[src/rtl/mc_dp_pkg.sv]
// Shared definitions for the mc_datapath multi-cycle accumulator machine:
// opcode and FSM state encodings plus instruction field geometry.
package mc_dp_pkg;

  localparam int OP_W     = 4;
  localparam int ADDR_LSB = 0;

  typedef enum logic [3:0] {
    OP_LDA  = 4'h0,
    OP_STA  = 4'h1,
    OP_MOV  = 4'h2,
    OP_ADD  = 4'h3,
    OP_SUB  = 4'h4,
    OP_AND  = 4'h5,
    OP_NOT  = 4'h6,
    OP_JMP  = 4'h7,
    OP_BZ   = 4'h8,
    OP_HALT = 4'hF
  } opcode_e;

  typedef enum logic [2:0] {
    S_IDLE   = 3'd0,
    S_FETCH  = 3'd1,
    S_DECODE = 3'd2,
    S_EXEC   = 3'd3,
    S_MEM    = 3'd4,
    S_WB     = 3'd5,
    S_HALT   = 3'd6
  } state_e;

  function automatic logic is_legal(input opcode_e op);
    return (op inside {OP_LDA, OP_STA, OP_MOV, OP_ADD, OP_SUB, OP_AND,
                       OP_NOT, OP_JMP, OP_BZ, OP_HALT});
  endfunction

  // Opcodes whose write-back refreshes the zero flag.
  function automatic logic sets_zero(input opcode_e op);
    return (op inside {OP_LDA, OP_ADD, OP_SUB, OP_AND, OP_NOT});
  endfunction

endpackage

[src/rtl/mc_dp_alu.sv]
// Combinational ALU for mc_datapath; modulo 2^DATA_W arithmetic, carry dropped.
// Non-ALU opcodes pass operand a through (used by MOV to forward r0).
module mc_dp_alu
  import mc_dp_pkg::*;
#(
  parameter int DATA_W = 16
) (
  input  opcode_e                   op,
  input  logic signed [DATA_W-1:0]  a,
  input  logic signed [DATA_W-1:0]  b,
  output logic signed [DATA_W-1:0]  result,
  output logic                      zero
);

  always_comb begin
    result = a;
    case (op)
      OP_ADD:  result = a + b;
      OP_SUB:  result = a - b;
      OP_AND:  result = a & b;
      OP_NOT:  result = ~a;
      default: result = a;
    endcase
    zero = (result == '0);
  end

endmodule

[src/rtl/mc_datapath.sv]
// Multi-cycle accumulator datapath: FETCH/DECODE/EXEC/MEM/WB sequencer,
// NREG-entry register file (r0 = accumulator). Optional trace port: MC_DATAPATH_TRACE_EN.
module mc_datapath
  import mc_dp_pkg::*;
#(
  parameter  int DATA_W = 16,
  parameter  int NREG   = 8,
  localparam int PC_W   = DATA_W - OP_W,
  localparam int RSEL_W = $clog2(NREG)
) (
  input  logic              clk,
  input  logic              rst_n,
`ifdef MC_DATAPATH_TRACE_EN
  output logic              trace_valid,
  output logic [PC_W-1:0]   trace_pc,
  output logic [DATA_W-1:0] trace_ir,
  output logic [DATA_W-1:0] trace_wdata,
`endif
  input  logic              go,
  output logic              busy,
  output logic              done,
  output logic              illegal,
  output logic [PC_W-1:0]   imem_addr,
  input  logic [DATA_W-1:0] imem_rdata,
  output logic [PC_W-1:0]   dmem_addr,
  output logic [DATA_W-1:0] dmem_wdata,
  output logic              dmem_we,
  output logic              dmem_re,
  input  logic [DATA_W-1:0] dmem_rdata,
  output logic [PC_W-1:0]   pc,
  output logic              zero,
  output logic [DATA_W-1:0] acc
);

  state_e              state_q, state_d;
  logic [PC_W-1:0]     pc_q, pc_inc;
  logic [DATA_W-1:0]   ir_p0, b_p1, res_p2, mdr_p3;
  logic                res_zero_p2;
  logic                zero_q, done_q, illegal_q;
  logic [DATA_W-1:0]   regs [NREG];

  opcode_e             op;
  logic [PC_W-1:0]     addr;
  logic [RSEL_W-1:0]   rsel;
  logic [DATA_W-1:0]   alu_res;
  logic                alu_zero;
  logic                wb_en;
  logic [RSEL_W-1:0]   wb_sel;
  logic [DATA_W-1:0]   wb_data;

  assign op     = opcode_e'(ir_p0[DATA_W-1 -: OP_W]);
  assign addr   = ir_p0[ADDR_LSB +: PC_W];
  assign rsel   = ir_p0[PC_W-1 -: RSEL_W];
  assign pc_inc = pc_q + PC_W'(1);

  // MOV into r0 is a no-op; everything else that reaches WB targets r0.
  assign wb_en   = (op != OP_MOV) || (rsel != '0);
  assign wb_sel  = (op == OP_MOV) ? rsel : '0;
  assign wb_data = (op == OP_LDA) ? mdr_p3 : res_p2;

  mc_dp_alu #(.DATA_W(DATA_W)) u_alu (
    .op     (op),
    .a      (regs[0]),
    .b      (b_p1),
    .result (alu_res),
    .zero   (alu_zero)
  );

  always_ff @(posedge clk or negedge rst_n) begin
    if (!rst_n) state_q <= S_IDLE;
    else        state_q <= state_d;
  end

  always_comb begin
    state_d = state_q;
    case (state_q)
      S_IDLE:   if (go) state_d = S_FETCH;
      S_FETCH:  state_d = S_DECODE;
      S_DECODE: begin
        if (op == OP_JMP || op == OP_BZ) state_d = S_FETCH;
        else if (op == OP_HALT || !is_legal(op)) state_d = S_HALT;
        else state_d = S_EXEC;
      end
      S_EXEC: begin
        if (op == OP_LDA)      state_d = S_MEM;
        else if (op == OP_STA) state_d = S_FETCH;
        else                   state_d = S_WB;
      end
      S_MEM:    state_d = S_WB;
      S_WB:     state_d = S_FETCH;
      S_HALT:   if (go) state_d = S_FETCH;
      default:  state_d = S_IDLE;
    endcase
  end

  // Memory strobes decode straight from state so reset drops them at once.
  always_comb begin
    busy    = (state_q != S_IDLE) && (state_q != S_HALT);
    dmem_re = (state_q == S_EXEC) && (op == OP_LDA);
    dmem_we = (state_q == S_EXEC) && (op == OP_STA);
  end

  always_ff @(posedge clk or negedge rst_n) begin
    if (!rst_n) begin
      pc_q        <= '0;
      ir_p0       <= '0;
      b_p1        <= '0;
      res_p2      <= '0;
      res_zero_p2 <= 1'b0;
      mdr_p3      <= '0;
      zero_q      <= 1'b1;
      done_q      <= 1'b0;
      illegal_q   <= 1'b0;
      for (int i = 0; i < NREG; i++) regs[i] <= '0;
    end else begin
      done_q <= (state_q == S_DECODE) && (state_d == S_HALT);
      case (state_q)
        // fetch
        S_FETCH: ir_p0 <= imem_rdata;
        // decode: operand latch, branches resolve here
        S_DECODE: begin
          b_p1 <= regs[rsel];
          if (op == OP_JMP)     pc_q <= addr;
          else if (op == OP_BZ) pc_q <= zero_q ? addr : pc_inc;
          if (!is_legal(op))    illegal_q <= 1'b1;
        end
        // execute
        S_EXEC: begin
          res_p2      <= alu_res;
          res_zero_p2 <= alu_zero;
          if (op == OP_STA) pc_q <= pc_inc;
        end
        // memory read return
        S_MEM: mdr_p3 <= dmem_rdata;
        // write-back
        S_WB: begin
          pc_q <= pc_inc;
          if (wb_en) regs[wb_sel] <= wb_data;
          if (sets_zero(op)) zero_q <= (op == OP_LDA) ? (mdr_p3 == '0) : res_zero_p2;
        end
        S_HALT: if (go) pc_q <= pc_inc;
        default: ;
      endcase
    end
  end

  assign imem_addr  = pc_q;
  assign dmem_addr  = addr;
  assign dmem_wdata = regs[0];
  assign pc         = pc_q;
  assign zero       = zero_q;
  assign acc        = regs[0];
  assign done       = done_q;
  assign illegal    = illegal_q;

`ifdef MC_DATAPATH_TRACE_EN
  always_comb begin
    trace_valid = (state_q == S_WB) ||
                  ((state_q == S_EXEC) && (op == OP_STA)) ||
                  ((state_q == S_DECODE) && (op inside {OP_JMP, OP_BZ, OP_HALT}));
    trace_pc    = pc_q;
    trace_ir    = ir_p0;
    trace_wdata = ((state_q == S_WB) && wb_en) ? wb_data : '0;
  end
`endif

endmodule

[config.mk]
export PLATFORM = asap7
export DESIGN_NAME = mc_datapath
export DESIGN_NICKNAME = d
export VERILOG_FILES = /design/src/rtl/mc_dp_pkg.sv /design/src/rtl/mc_dp_alu.sv /design/src/rtl/mc_datapath.sv
export SDC_FILE = /design/constraint.sdc
export NUM_CORES = 1
export LEC_CHECK = 0
export BUFFER_PORTS_ARGS = -buffer_cell BUFx3_ASAP7_75t_R
export CORE_MARGIN = 2
export CORE_UTILIZATION = 50
export CORNER = BC
export CTS_CLUSTER_DIAMETER = 30
export DETAILED_ROUTE_END_ITERATION = 10
export PLACE_DENSITY = 0.73
export SLEW_MARGIN = 20
export SYNTH_ARGS = -nofsm -noshare
export SYNTH_HDL_FRONTEND = slang
export SYNTH_SLANG_ARGS = --single-unit
[constraint.sdc]
# times in ps, capacitances in fF
create_clock -name clk -period 372 [get_ports clk]
set_input_delay 37.2 -clock clk [delete_from_list [all_inputs] [get_ports clk]]
set_output_delay 37.2 -clock clk [all_outputs]
set_load 0.5 [all_outputs]
==> impl_metrics.env, run 1 <==
export IMPL_hold_viol=1
export IMPL_path_max_fanout=6
export IMPL_period_share=0.961
export IMPL_vias_per_cell=7.68
export IMPL_fin_skew_ps=6.09
export IMPL_ir_drop_v=0.00988
export IMPL_final_cells=1929
export IMPL_clock_latency_ps=75
export IMPL_final_nets=1806
export IMPL_path_clk_slew_ps=12
export IMPL_max_freq_mhz=2800
export IMPL_synth_cells=1443
export IMPL_tightest_slew_ps=161
export IMPL_rsz0062_at_grt="no"
export IMPL_multi_input_area_um2=98.5
export IMPL_cts_resized_gates=0
export IMPL_seqCellArea_um2=80.0
export IMPL_grt_pass1_wl_um=7100
export IMPL_synth_warnings=1
export IMPL_syn_cell_area_um2=195
export IMPL_syn_mean_instance_area_um2=0.135
export IMPL_cts_tree="done"
export IMPL_hold_ws_ps=-2.97
export IMPL_drc=0
export IMPL_timing_rr_end="res_zero_p2"
export IMPL_dp_cells=1788
export IMPL_routedWlPerCell_um=2.42
export IMPL_drive_gt1_frac=0.359
export IMPL_grt_pass1_vias=12800
export IMPL_fillers=2108
export IMPL_drtAntennaViolNets=0
export IMPL_ys_ff_latch=211
export IMPL_startpoint_type="flip-flop"
export IMPL_cts_sinks=211
export IMPL_timing_slew_headroom=0.496
export IMPL_rows=72
export IMPL_drt_pre_antenna_iters=5
export IMPL_power_density_nw_per_um2=26700
export IMPL_worstSetupPathType="reg -> reg"
export IMPL_finalCriticalPeriod_ps=357
export IMPL_io_buffers=108
export IMPL_hp_class="in -> async"
export IMPL_place_congestion=0.594
export IMPL_grt_overflow_total=0
export IMPL_start_util=0.510
export IMPL_worst_setup_path_end_kind="flip-flop"
export IMPL_grt_use_total=0.0964
export IMPL_grt_max_degree=83
export IMPL_num_vias=14800
export IMPL_cts_root_buffer="BUFx4"
export IMPL_tns_ps=0
export IMPL_reg2reg_depth=11
export IMPL_dpl_instance_area_um2=210
export IMPL_cts_setup_buffers=0
export IMPL_arrival_ps=415
export IMPL_outcome="finished, violations left"
export IMPL_io_pins=109
export IMPL_htree_levels=1
export IMPL_final_cell_area_um2=224
export IMPL_rrSetupSlack_ps=15
export IMPL_cts_inserted_buffers=25
export IMPL_area_delta_synth_final_pct=14.4
export IMPL_coreArea_um2=383
export IMPL_die_width_um=23.8
export IMPL_hpwlAfterDp_um=3360
export IMPL_dieArea_um2=565
export IMPL_drv_cap=0
export IMPL_violations="hold timing"
export IMPL_wl_um=4660
export IMPL_synth_distinct_cells=44
export IMPL_synth_ff_type="DFFASRHQNx1"
export IMPL_slew_violations=0
export IMPL_diodes=0
export IMPL_setup_violations=0
export IMPL_ys_seq_area_frac=0.409
export IMPL_cp_required_ps=429
export IMPL_leakagePower_uw=0.119
export IMPL_drt_iter0_markers=391
export IMPL_clockBufferDepth=3
export IMPL_r2r_start="b_p1[0]"
export IMPL_die_y_um=23.8
export IMPL_cts_hold_fix_buffers=98
export IMPL_async_flop_share=1.00
-- layout make-up --
cell class | instances | share of cell area
multi-input cells | 966 | 0.441
flip-flops and latches | 211 | 0.358
repair buffers | 256 | 0.0954
tie cells | 211 | 0.0413
clock buffers | 41 | 0.0262
inverters | 99 | 0.0194
well taps | 144 | 0.0188
clock inverters | 1 | 0.000522
-- cell usage in the layout (no fill, tap or decap), drive strengths merged, types with 4 or more instances in the layout --
master / synthesis / layout
AND2: 22 / 22
AND3: 38 / 38
AND4: 12 / 12
AND5: 4 / 4
AO21: 142 / 142
AO211: 4 / 4
AO22: 12 / 12
AO221: 5 / 5
AO32: 6 / 6
AOI21: 25 / 25
AOI22: 5 / 5
BUF: 166 / 297
DFFASRHQN: 211 / 211
INV: 99 / 100
MAJ: 8 / 8
NAND2: 180 / 180
NOR2: 92 / 92
OA21: 148 / 148
OA211: 71 / 71
OA31: 5 / 5
OAI21: 28 / 28
OAI22: 6 / 6
OR2: 39 / 39
OR3: 48 / 48
OR4: 11 / 11
OR5: 4 / 4
TIEHI: 1 / 211
XNOR2: 19 / 19
XOR2: 18 / 18
-- kinds of logic after synthesis --
logic type	Yosys count	share of synthesized area
buffers and inverters	265	0.0864
flip-flops	211	0.409
other	1	0.000224
AO/OA/AOI/OAI	465	0.257
adder cells (fa/ha/maj)	9	0.00642
XOR/XNOR	37	0.0304
AND/OR/NAND/NOR	455	0.210
-- registers in the layout, summed over array words and instances (netlist names) --
signal       cells
acc             16
b_p1            16
done             1
illegal          1
imem_addr       12
ir_p0           16
mdr_p3          16
regs           112
res_p2          16
res_zero_p2      1
state_q          3
zero             1
-- report_power, final --
part,internal (µW),switching [µW]
logic,1890,1870
registers,1170,346
clock network,390,305
total,3450,2520
-- synthesized netlist by cell type, drive strengths merged (28+ instances only) --
library cell | count | share of area
BUF | 166 | 0.064
AND3 | 38 | 0.018
OAI21 | 28 | 0.017
NOR2 | 92 | 0.041
OR3 | 48 | 0.021
NAND2 | 180 | 0.081
AO21 | 142 | 0.064
INV | 99 | 0.022
OR2 | 39 | 0.018
DFFASRHQN | 211 | 0.41
OA21 | 148 | 0.077
OA211 | 71 | 0.042
-- how the worst max path moves through the flow --
stage,slack [ps],startpoint,cells after the start,end
floorplan,2,ir_p0[14],13,res_zero_p2
global placement,24,ir_p0[13],12,res_zero_p2
detailed placement,21,ir_p0[12],12,res_zero_p2
CTS,18,b_p1[0],11,res_zero_p2
global route,7,ir_p0[12],12,res_zero_p2
finish,15,b_p1[0],11,res_zero_p2
-- layer usage --
layer  part of all wire  vias to the layer above  wire [µm]  track usage
M7                    0                        -          0            0
M6                    0                        0          0            0
M5                0.044                        0        206       0.0231
M4                0.099                      161        463       0.0168
M3                 0.51                     1010       2360        0.203
M2                 0.35                     8355       1630        0.225
M1                    -                     5288          -            -
-- through the flow --
stage	hold slack (ps)	utilization	total power (µW)	worst slack, ps
global placement	41.2	0.549	5120	24.3
detailed placement	42.1	0.549	5160	21.0
CTS	0.434	0.583	5950	17.7
floorplan	11.4	-	4650	2.26
finish	-2.97	0.583	5970	14.5
global route	2.70	0.583	6160	7.02
-- worst max-delay path, cell delays in order (launching register included) --
cell         delay [ps]
DFFASRHQNx1          57
AND4x1               36
AO32x1               25
XOR2x2               29
XNOR2x2              30
OR2x2                21
OA211x2              23
OR3x1                22
OR4x1                24
OR4x1                27
OR5x1                35
OAI21x1              10
Note: power is estimated with default switching activity, not from simulation.
==> run 2, diff against run 1 <==
--- a/config.mk
+++ b/config.mk
@@ -11,7 +11,7 @@
 export CORNER = BC
 export CTS_CLUSTER_DIAMETER = 30
 export DETAILED_ROUTE_END_ITERATION = 10
-export PLACE_DENSITY = 0.73
+export PLACE_DENSITY = 0.7
 export SLEW_MARGIN = 20
 export SYNTH_ARGS = -nofsm -noshare
 export SYNTH_HDL_FRONTEND = slang
==> constraint.sdc (replaced) <==
# times in ps, capacitances in fF
create_clock -name clk -period 397 [get_ports clk]
set_input_delay 39.7 -clock clk [delete_from_list [all_inputs] [get_ports clk]]
set_output_delay 39.7 -clock clk [all_outputs]
set_load 0.5 [all_outputs]
==> impl_metrics.env, run 2 (synthesized netlist as in run 1, its figures left out) <==
export IMPL_worstSetupPathType="reg -> reg"
export IMPL_num_vias=14400
export IMPL_dieArea_um2=565
export IMPL_leakagePower_uw=0.117
export IMPL_hold_ws_ps=4.44
export IMPL_startpoint_type="flip-flop"
export IMPL_cp_required_ps=454
export IMPL_hold_viol=0
export IMPL_clockBufferDepth=3
export IMPL_power_uw=5520
export IMPL_cp_cell_sequence="AND4x1, AO32x1, XOR2x2, XNOR2x2, OR2x2, OA211x2, OR3x1, OR4x1, OR4x1, OR5x1, OAI21x1"
export IMPL_grt_use_total=0.0947
export IMPL_regMostFlops="regs"
export IMPL_diodes=0
export IMPL_critPathMaxStageDelay_ps=66
export IMPL_slew_violations=0
export IMPL_cts_resized_gates=0
export IMPL_pwr_share_seq=0.259
export IMPL_worst_setup_path_end_kind="flip-flop"
export IMPL_wl_um=4570
export IMPL_drive_gt1_frac=0.353
export IMPL_p_sw_uw=2330
export IMPL_place_congestion=0.605
export IMPL_hp_class="in -> reg"
export IMPL_critPathMostFrequentCell="OR4x1"
export IMPL_max_freq_mhz=2670
export IMPL_fin_skew_ps=6.68
export IMPL_largest_reg_flops=112
export IMPL_tns_ps=0
export IMPL_drtAntennaViolNets=0
export IMPL_reg2reg_depth=11
export IMPL_path_depth=11
export IMPL_path_max_fanout=9
export IMPL_die_width_um=23.8
export IMPL_p_comb_frac=0.626
export IMPL_vias_per_cell=7.54
export IMPL_tightest_slew_ps=198
export IMPL_cts_inserted_buffers=26
export IMPL_finalCriticalPeriod_ps=374
export IMPL_power_density_nw_per_um2=24900
export IMPL_area_delta_synth_final_pct=13.7
export IMPL_clock_latency_ps=75
export IMPL_arrival_ps=431
export IMPL_drc=0
export IMPL_cts_root_buffer="BUFx4"
export IMPL_critPathBufInv=0
export IMPL_drt_iter0_markers=285
export IMPL_timing_rr_end="res_zero_p2"
export IMPL_cts_sinks=211
export IMPL_p_clk_frac=0.116
export IMPL_rsz0062_at_grt="no"
export IMPL_setup_ws_ps=23.1
export IMPL_io_pins=109
export IMPL_crit_start="b_p1[0]"
export IMPL_cts_setup_buffers=0
export IMPL_critPathCapture="res_zero_p2"
export IMPL_htree_levels=1
export IMPL_drt_pre_antenna_iters=4
export IMPL_path_delay_family="simple AND/OR/NAND/NOR gates"
export IMPL_mostFrequentLayoutCells="DFFASRHQNx1, TIEHIx1, NAND2x1, OA21x2, BUFx3"
export IMPL_coreArea_um2=383
export IMPL_io_buffers=108
export IMPL_final_nets=1794
export IMPL_setup_violations=0
export IMPL_sw_frac_of_total=0.423
export IMPL_rrSetupSlack_ps=23
export IMPL_outcome="finished, final reports clean"
export IMPL_hpwlAfterDp_um=3230
export IMPL_grt_overflow_total=0
export IMPL_dp_slack_ps=32.2
export IMPL_r2r_start="b_p1[0]"
export IMPL_grt_pass1_vias=12700
export IMPL_intPower_uw=3190
export IMPL_period_share=0.942
export IMPL_start_util=0.510
export IMPL_grt_pass1_wl_um=7000
export IMPL_timing_slew_headroom=0.383
export IMPL_slowest_stage="DFFASRHQNx1"
export IMPL_path_clk_slew_ps=12
export IMPL_rows=72
export IMPL_cts_tree="done"
export IMPL_drv_cap=0
export IMPL_routedWlPerCell_um=2.39
export IMPL_die_y_um=23.8
export IMPL_grt_max_degree=85
export IMPL_ir_drop_v=0.00674
==> run 2: worst min-delay path by stage <==
| stage | start | end | cells past startpoint | slack [ps] |
|---|---|---|---|---|
| detailed placement | res_p2[1] | res_p2[1] | 1 | 41 |
| CTS | dmem_rdata[6] | mdr_p3[6] | 4 | 0.08 |
| finish | imem_rdata[13] | ir_p0[13] | 4 | 4 |
| global placement | res_p2[1] | res_p2[1] | 1 | 41 |
| global route | imem_rdata[15] | ir_p0[15] | 4 | 0.1 |
| floorplan | rst_n | zero | 0 | 14 |
==> run 2: metal layers <==
metal / up-vias / share of wire / global-route usage / routed length [µm]
M7: - / 0 / 0 / 0
M6: 0 / 0 / 0 / 0
M5: 0 / 0.036 / 0.0196 / 163
M4: 149 / 0.096 / 0.0157 / 441
M3: 866 / 0.50 / 0.199 / 2300
M2: 8140 / 0.36 / 0.226 / 1670
M1: 5260 / - / - / -
==> run 2: tightest hold or removal path, delay by kind of cell <==
family	cells	cell delay [ps]
buffers and inverters	3	35
AOI/OAI and AO/OA	1	14
==> run 2: power by group through the flow <==
stage	Combinational, µW	Sequential, µW	Clock, µW
global placement	3340	1440	0
floorplan	3020	1340	0
CTS	3430	1430	644
detailed placement	3360	1440	0
global route	3590	1450	672
finish	3450	1430	638
==> run 2: per-stage QoR <==
step	utilization	instance area, µm²	instances
after floorplan	-	205	1653
after global placement	0.546	209	1776
after detailed placement	0.546	209	1776
after CTS	0.577	221	1902
after global routing	0.580	222	1913
final	0.580	222	1913
==> run 2: final cells by class <==
type | count | area, µm²
fill | 2038 | 161
multi-input combinational | 966 | 98.5
sequential | 211 | 80.0
timing repair buffer | 243 | 20.1
tie | 211 | 9.23
clock buffer | 38 | 5.67
inverter | 99 | 4.34
tap | 144 | 4.20
clock inverter | 1 | 0.0729
==> run 2: timing repair <==
action,CTS,global route
hold endpoints to repair,50,35
endpoints found under the setup margin,0,0
hold buffers,87,10
